$ cat config.mk
export PLATFORM = ihp-sg13g2
export DESIGN_NAME = rr_grant_arbiter_flat
export DESIGN_NICKNAME = d
export VERILOG_FILES = /design/src/rtl/rr_grant_arbiter_if.sv /design/src/rtl/rr_grant_arbiter.sv /design/src/flat_wrapper.sv
export SDC_FILE = /design/constraint.sdc
export NUM_CORES = 1
export LEC_CHECK = 0
export BUFFER_PORTS_ARGS = -buffer_cell sg13g2_buf_2
export CAP_MARGIN = 20
export CORE_AREA = 18 18 81 84
export CTS_CLUSTER_DIAMETER = 80
export DETAILED_ROUTE_END_ITERATION = 10
export DIE_AREA = 0 0 99 102
export PLACE_DENSITY = 0.37
export SYNTH_ARGS = -nofsm -noshare
export SYNTH_HDL_FRONTEND = slang
export SYNTH_SLANG_ARGS = --single-unit
export TNS_END_PERCENT = 50
$ cat constraint.sdc
create_clock -name clk -period 1.6 [get_ports clk]
set_clock_uncertainty 0.05 [all_clocks]
set_input_delay 0.4 -clock clk [delete_from_list [all_inputs] [get_ports clk]]
set_output_delay 0.4 -clock clk [all_outputs]
set_load 0.02 [all_outputs]
$ cat src/rtl/rr_grant_arbiter_if.sv
// Request/grant bundle between the requesters and the round-robin arbiter.
// master = requester side, slave = arbiter side.
interface rr_grant_arbiter_if;
    logic       arb_en;
    logic [3:0] req;
    logic [1:0] grant_idx;
    logic       grant_valid;
    logic       grant_start;
    logic       timeout_pulse;

    modport master (
        output arb_en,
        output req,
        input  grant_idx,
        input  grant_valid,
        input  grant_start,
        input  timeout_pulse
    );

    modport slave (
        input  arb_en,
        input  req,
        output grant_idx,
        output grant_valid,
        output grant_start,
        output timeout_pulse
    );
endinterface

$ cat src/rtl/rr_grant_arbiter.sv
// Four-requester round-robin arbiter with registered grant outputs feeding the 2-to-4 select decoder.
// Optional hold-time limit with forced handoff is enabled by defining ARB_TIMEOUT_EN.
module rr_grant_arbiter #(
    parameter int unsigned MAX_HOLD = 16
) (
    input logic              clk,
    input logic              rst_n,
    rr_grant_arbiter_if.slave bus
);

    if (MAX_HOLD < 2 || MAX_HOLD > 255) begin : gen_bad_max_hold
        $error("MAX_HOLD must be in 2..255");
    end

    typedef enum logic [0:0] {StIdle, StGrant} state_e;

    state_e     state_q, state_d;
    logic [1:0] grant_idx_q, grant_idx_d;
    logic [1:0] last_idx_q, last_idx_d;
    logic       grant_valid_q, grant_valid_d;
    logic       grant_start_q, grant_start_d;
    logic       timeout_q, timeout_d;

    logic [3:0] masked_req;
    logic       win_found;
    logic [1:0] win_idx;
    logic       owner_release;
    logic       hold_expired;

    // Scan last+1 .. last+4 (mod 4); first set bit wins.
    function automatic logic [2:0] find_winner(input logic [3:0] r, input logic [1:0] last);
        logic [2:0] res;
        logic [1:0] cand;
        res = 3'b000;
        for (int k = 1; k <= 4; k++) begin
            cand = last + 2'(k);
            if (!res[2] && r[cand]) begin
                res = {1'b1, cand};
            end
        end
        return res;
    endfunction

    // While granted, the owner never wins a handoff search (release or revoke).
    always_comb begin
        masked_req = bus.req;
        if (state_q == StGrant) begin
            masked_req[grant_idx_q] = 1'b0;
        end
        {win_found, win_idx} = find_winner(masked_req, last_idx_q);
    end

    assign owner_release = (state_q == StGrant) && !bus.req[grant_idx_q];

`ifdef ARB_TIMEOUT_EN
    localparam logic [7:0] HoldLast = 8'(MAX_HOLD - 1);

    logic [7:0] hold_cnt_q, hold_cnt_d;

    assign hold_expired = (state_q == StGrant) && (hold_cnt_q == HoldLast);

    always_comb begin
        hold_cnt_d = 8'd0;
        if (state_d == StGrant && !grant_start_d && !hold_expired) begin
            hold_cnt_d = hold_cnt_q + 8'd1;
        end
    end

    always_ff @(posedge clk or negedge rst_n) begin
        if (!rst_n) begin
            hold_cnt_q <= 8'd0;
        end else begin
            hold_cnt_q <= hold_cnt_d;
        end
    end
`else
    assign hold_expired = 1'b0;
`endif

    always_ff @(posedge clk or negedge rst_n) begin
        if (!rst_n) begin
            state_q       <= StIdle;
            grant_idx_q   <= 2'b00;
            last_idx_q    <= 2'b11;
            grant_valid_q <= 1'b0;
            grant_start_q <= 1'b0;
            timeout_q     <= 1'b0;
        end else begin
            state_q       <= state_d;
            grant_idx_q   <= grant_idx_d;
            last_idx_q    <= last_idx_d;
            grant_valid_q <= grant_valid_d;
            grant_start_q <= grant_start_d;
            timeout_q     <= timeout_d;
        end
    end

    always_comb begin
        state_d = state_q;
        unique case (state_q)
            StIdle: begin
                if (bus.arb_en && win_found) begin
                    state_d = StGrant;
                end
            end
            StGrant: begin
                if (!bus.arb_en) begin
                    state_d = StIdle;
                end else if (owner_release && !win_found) begin
                    state_d = StIdle;
                end
            end
            default: state_d = StIdle;
        endcase
    end

    // arb_en low outranks release, and release outranks a hold timeout.
    always_comb begin
        grant_idx_d   = grant_idx_q;
        last_idx_d    = last_idx_q;
        grant_valid_d = (state_d == StGrant);
        grant_start_d = 1'b0;
        timeout_d     = 1'b0;
        unique case (state_q)
            StIdle: begin
                if (bus.arb_en && win_found) begin
                    grant_idx_d   = win_idx;
                    last_idx_d    = win_idx;
                    grant_start_d = 1'b1;
                end
            end
            StGrant: begin
                if (bus.arb_en && win_found && (owner_release || hold_expired)) begin
                    grant_idx_d   = win_idx;
                    last_idx_d    = win_idx;
                    grant_start_d = 1'b1;
                    timeout_d     = !owner_release;
                end
            end
            default: ;
        endcase
    end

    assign bus.grant_idx     = grant_idx_q;
    assign bus.grant_valid   = grant_valid_q;
    assign bus.grant_start   = grant_start_q;
    assign bus.timeout_pulse = timeout_q;

endmodule

$ cat src/flat_wrapper.sv
// flat-port wrapper written by rule: the top's interface ports become plain ports
module rr_grant_arbiter_flat 
#(
    parameter int unsigned MAX_HOLD = 16
)
  (clk, rst_n, bus_arb_en, bus_req, bus_grant_idx, bus_grant_valid, bus_grant_start, bus_timeout_pulse);
  rr_grant_arbiter_if bus_i ();
  input logic clk;
  input logic rst_n;
  input wire logic [$bits(bus_i.arb_en)-1:0] bus_arb_en;
  input wire logic [$bits(bus_i.req)-1:0] bus_req;
  output wire logic [$bits(bus_i.grant_idx)-1:0] bus_grant_idx;
  output wire logic [$bits(bus_i.grant_valid)-1:0] bus_grant_valid;
  output wire logic [$bits(bus_i.grant_start)-1:0] bus_grant_start;
  output wire logic [$bits(bus_i.timeout_pulse)-1:0] bus_timeout_pulse;
  assign bus_i.arb_en = bus_arb_en;
  assign bus_i.req = bus_req;
  assign bus_grant_idx = bus_i.grant_idx;
  assign bus_grant_valid = bus_i.grant_valid;
  assign bus_grant_start = bus_i.grant_start;
  assign bus_timeout_pulse = bus_i.timeout_pulse;
  rr_grant_arbiter #(.MAX_HOLD(MAX_HOLD)) u_core (.clk(clk), .rst_n(rst_n), .bus(bus_i));
endmodule
==> flow_summary.html <==
<table>
<tr><th>Metric</th><th>Value</th></tr>
<tr><th colspan="2">STA</th></tr>
<tr><td>Max-fanout violation count</td><td>0</td></tr>
<tr><td>Relative slew slack</td><td>92.2%</td></tr>
<tr><td>Final Max Tran Viols</td><td>0</td></tr>
<tr><td>Fraction of the cycle the final worst path needs</td><td>83.6%</td></tr>
<tr><td>Min Tclk post-route</td><td>1.34 ns</td></tr>
<tr><td>Setup TNS Final</td><td>0 ns</td></tr>
<tr><td>Hold Violations, Final</td><td>0</td></tr>
<tr><td>Achievable clock frequency</td><td>748 MHz</td></tr>
<tr><td>RSZ-0062 raised after global routing</td><td>no</td></tr>
<tr><td>Actual slew at the worst max-slew pin</td><td>0.196 ns</td></tr>
<tr><td>Final setup vio count</td><td>0</td></tr>
<tr><td>Setup ws final</td><td>0.262 ns</td></tr>
<tr><th colspan="2">Clocking</th></tr>
<tr><td>Clock Pin Slew Worst Setup and Hold Paths</td><td>0.04 ns</td></tr>
<tr><td>Latest clock arrival within the worst-skew pair</td><td>0.14 ns</td></tr>
<tr><td>Clock tree buffer depth</td><td>2</td></tr>
<tr><td>Number of setup buffers added after CTS</td><td>0</td></tr>
<tr><td>CTS tree</td><td>built</td></tr>
<tr><td>CTS HTree Levels</td><td>1</td></tr>
<tr><td>Total number of clock tree sinks</td><td>6</td></tr>
<tr><td>CTS root buffer</td><td>buf_2</td></tr>
<tr><td>Number of buffers created by CTS</td><td>3</td></tr>
<tr><td>CTS Hold Buffers Added</td><td>0</td></tr>
<tr><td>Cells resized by post-CTS repair</td><td>0</td></tr>
<tr><th colspan="2">Critical path</th></tr>
<tr><td>Series of cell instances along the critical path</td><td>buf_2 -&gt; mux2_1 -&gt; a21o_1 -&gt; a21o_1 -&gt; a21o_2 -&gt; inv_2 -&gt; nand3_1 -&gt; a221oi_1 -&gt; a21o_1</td></tr>
<tr><td>Largest stage delay on the critical path</td><td>0.13 ns</td></tr>
<tr><td>Standard cell with the maximum stage delay on the critical path</td><td>mux2_1</td></tr>
<tr><td>Type of destination of the critical path</td><td>flop</td></tr>
<tr><td>CP Launch Type</td><td>input port</td></tr>
<tr><td>Worst path required time</td><td>1.58 ns</td></tr>
<tr><td>Critical path start-end classification</td><td>in -&gt; reg</td></tr>
<tr><td>Cell seen most often among critical-path stages</td><td>a21o_1</td></tr>
<tr><td>Critical path peak fanout</td><td>3</td></tr>
<tr><td>Endpoint arrival time on the critical path</td><td>1.31 ns</td></tr>
<tr><th colspan="2">Detailed routing</th></tr>
<tr><td>Mean number of vias per cell</td><td>6.04</td></tr>
<tr><td>DRT Wirelength</td><td>1960 um</td></tr>
<tr><td>Remaining design rule violation count</td><td>0</td></tr>
<tr><td>Routed via count</td><td>507</td></tr>
<tr><td>Number of iterations in the first detailed-routing pass</td><td>4</td></tr>
<tr><td>Antenna Violating Nets Remaining</td><td>0</td></tr>
<tr><td>DRC marker count from the first detailed-route iteration</td><td>43</td></tr>
<tr><td>Mean routed wirelength per cell</td><td>23.3 um</td></tr>
<tr><th colspan="2">Global routing</th></tr>
<tr><td>Metal3 track demand over resource in global routing</td><td>4.24%</td></tr>
<tr><td>Metal2 routing resource usage after global routing</td><td>8.13%</td></tr>
<tr><td>Total global routing track utilization</td><td>2.99%</td></tr>
<tr><td>Number of antenna violations at the first check in global routing</td><td>0</td></tr>
<tr><td>Metal4 Resource Use GR</td><td>0%</td></tr>
<tr><td>First-pass GRT wire length</td><td>3330 um</td></tr>
<tr><td>Most congested layer reported by global routing</td><td>Metal2</td></tr>
<tr><td>Vias in the first global route</td><td>524</td></tr>
<tr><td>Maximum number of pins on one net before global-route repair</td><td>9</td></tr>
<tr><td>Aggregate global routing overflow</td><td>0</td></tr>
<tr><th colspan="2">Pwr</th></tr>
<tr><td>Post-layout power</td><td>0.675 mW</td></tr>
<tr><td>Standby leakage power</td><td>188 nW</td></tr>
<tr><td>Pwr per Cell Area</td><td>647 nW/um^2</td></tr>
<tr><td>Worst IR Drop VDD</td><td>0.00216 V</td></tr>
<tr><th colspan="2">Place</th></tr>
<tr><td>Detailed placer's ending HPWL</td><td>1590 um</td></tr>
<tr><td>Cell Area, Placed</td><td>1020 sq um</td></tr>
<tr><td>Place WS</td><td>0.125 ns</td></tr>
<tr><td>Routability congestion estimate</td><td>0.436</td></tr>
<tr><td>IO buf count</td><td>10</td></tr>
<tr><th colspan="2">Floorplanning</th></tr>
<tr><td>Die Ht</td><td>102 um</td></tr>
<tr><td>Die area</td><td>10100 sq um</td></tr>
<tr><td>Die boundary width</td><td>99 um</td></tr>
<tr><td>Initial standard-cell utilization of the core</td><td>22.4%</td></tr>
<tr><td>Boundary Pins</td><td>12</td></tr>
<tr><td>Tap cell count</td><td>0</td></tr>
<tr><td>Placeable Area</td><td>4010 sq um</td></tr>
<tr><td>Cell Rows</td><td>17</td></tr>
<tr><th colspan="2">Synth</th></tr>
<tr><td>Number of register bits inferred by synthesis</td><td>6</td></tr>
<tr><td>Sequential area share after synthesis</td><td>32.7%</td></tr>
<tr><td>Mean cell area of the mapped netlist</td><td>13.8 sq um</td></tr>
<tr><td>Share of the synthesized area in the top cell type</td><td>32.7%</td></tr>
<tr><td>Distinct cell type count after synthesis</td><td>23</td></tr>
<tr><td>Yosys top cell by area</td><td>dfrbpq_1</td></tr>
<tr><td>Most common flop cell mapped by yosys</td><td>dfrbpq_1</td></tr>
<tr><td>Synthesized instance count</td><td>65</td></tr>
<tr><td>Commonest cells in the synthesized netlist</td><td>o21ai_1 (10), a21o_1 (6), dfrbpq_1 (6), inv_1 (6), a21oi_1 (5)</td></tr>
<tr><td>Combined area of all synthesized cells</td><td>898 sq um</td></tr>
<tr><td>Warnings, synthesis</td><td>1</td></tr>
<tr><td>Dominant cell by count in the synthesized netlist</td><td>o21ai_1</td></tr>
<tr><td>Number of nets in the synthesized netlist</td><td>72</td></tr>
<tr><td>Leading post-synthesis cells by cell area</td><td>dfrbpq_1 (33%), o21ai_1 (10%), a21o_1 (8.5%), mux2_1 (6.1%), a21oi_1 (5.1%)</td></tr>
<tr><th colspan="2">Run</th></tr>
<tr><td>Max-cap viol count</td><td>0</td></tr>
<tr><th colspan="2">Status</th></tr>
<tr><td>Run status</td><td>complete, no violations</td></tr>
<tr><th colspan="2">Layout</th></tr>
<tr><td>Antenna Diode Count</td><td>0</td></tr>
<tr><td>Area delta synth-&gt;final</td><td>16.2%</td></tr>
<tr><td>Count of nets after finishing</td><td>93</td></tr>
<tr><td>Filler cell count</td><td>291</td></tr>
<tr><td>Design Area, Final</td><td>1040 sq um</td></tr>
<tr><td>Share of cells above drive strength 1</td><td>20.2%</td></tr>
<tr><td>Share of the core filled with cells in the final layout</td><td>26.0%</td></tr>
<tr><th colspan="2">Hold path</th></tr>
<tr><td>Hold crit path type</td><td>reg -&gt; reg</td></tr>
</table>
-- cells in the final DEF, fill, tap and decap left out, drive strengths merged --
master  synthesis  layout
a21o            7       7
a21oi           5       5
a221oi          3       3
and2            3       3
buf             2      21
dfrbpq          6       6
inv             7       7
mux2            4       4
nand2           2       2
nand2b          1       1
nand3           3       3
nand3b          1       1
nand4           1       1
nor2            4       4
nor2b           3       3
nor3            1       1
o21ai          10      10
or2             1       1
tielo           1       1
-- registers in the layout (all words and copies together) (netlist names) --
name / flops
u_core.bus.grant_idx: 2
u_core.last_idx_q: 2
u_core.bus.grant_start: 1
u_core.state_q: 1
-- final timing paths --
kind	from	end	slack [ns]	cells past startpoint
setup / recovery	bus_req[3]	u_core.last_idx_q[1]	0.26	9
hold / removal	u_core.last_idx_q[0]	u_core.last_idx_q[0]	0.32	1
setup reg to reg	u_core.bus.grant_idx[0]	u_core.last_idx_q[0]	0.28	7
hold reg to reg	u_core.last_idx_q[0]	u_core.last_idx_q[0]	0.32	1
max in group asynchronous	rst_n	u_core.bus.grant_idx[0]	1.05	1
min in group asynchronous	rst_n	u_core.last_idx_q[0]	0.43	1
-- worst max-delay path, delay by kind of cell --
family	cells	cell delay, ns
simple gates	1	0.07
mux	1	0.13
buf+inv	2	0.10
compound gates	5	0.60
-- per-stage QoR --
step | cells | hold slack (ns)
6_report | 84 | 0.315
5_1_grt | 84 | 0.344
4_1_cts | 84 | 0.327
3_5_place_dp | 81 | 0.311
3_3_place_gp | 81 | 0.322
2_1_floorplan | 65 | 0.275
-- layout make-up --
class	count	area [sq um]	share of cell area, %
Tie cell	1	7.26	0.696
Sequential cell	6	294	28.2
Timing Repair Buffer	18	149	14.3
Clock buffer	3	27.2	2.61
Inverter	7	39.9	3.83
Multi-Input combinational cell	49	526	50.4
-- report_power, final --
| group | switching, mW | internal [mW] | total [mW] |
|---|---|---|---|
| Combinational | 0.147 | 0.135 | 0.282 |
| Clock | 0.0310 | 0.0367 | 0.0679 |
| Sequential | 0.0473 | 0.277 | 0.325 |
| Total | 0.226 | 0.449 | 0.675 |
-- layer usage --
| metal | up-vias | wire, um | share of wire, % |
|---|---|---|---|
| Metal1 | 272 | - | - |
| Metal2 | 230 | 1150 | 59 |
| Metal3 | 5 | 803 | 41 |
| Metal4 | 0 | 5 | 0.26 |
| Metal5 | - | 0 | 0 |
-- cells by family (layout without fill, tap and decap cells) --
family,after synthesis,in the layout,share of synthesized area [%]
other cells,1,1,0.808
simple gates,20,20,20.2
flops,6,6,32.7
mux,4,4,8.28
compound gates,25,25,30.1
buf+inv,9,28,7.88
Power figures use the tool's default switching activity.
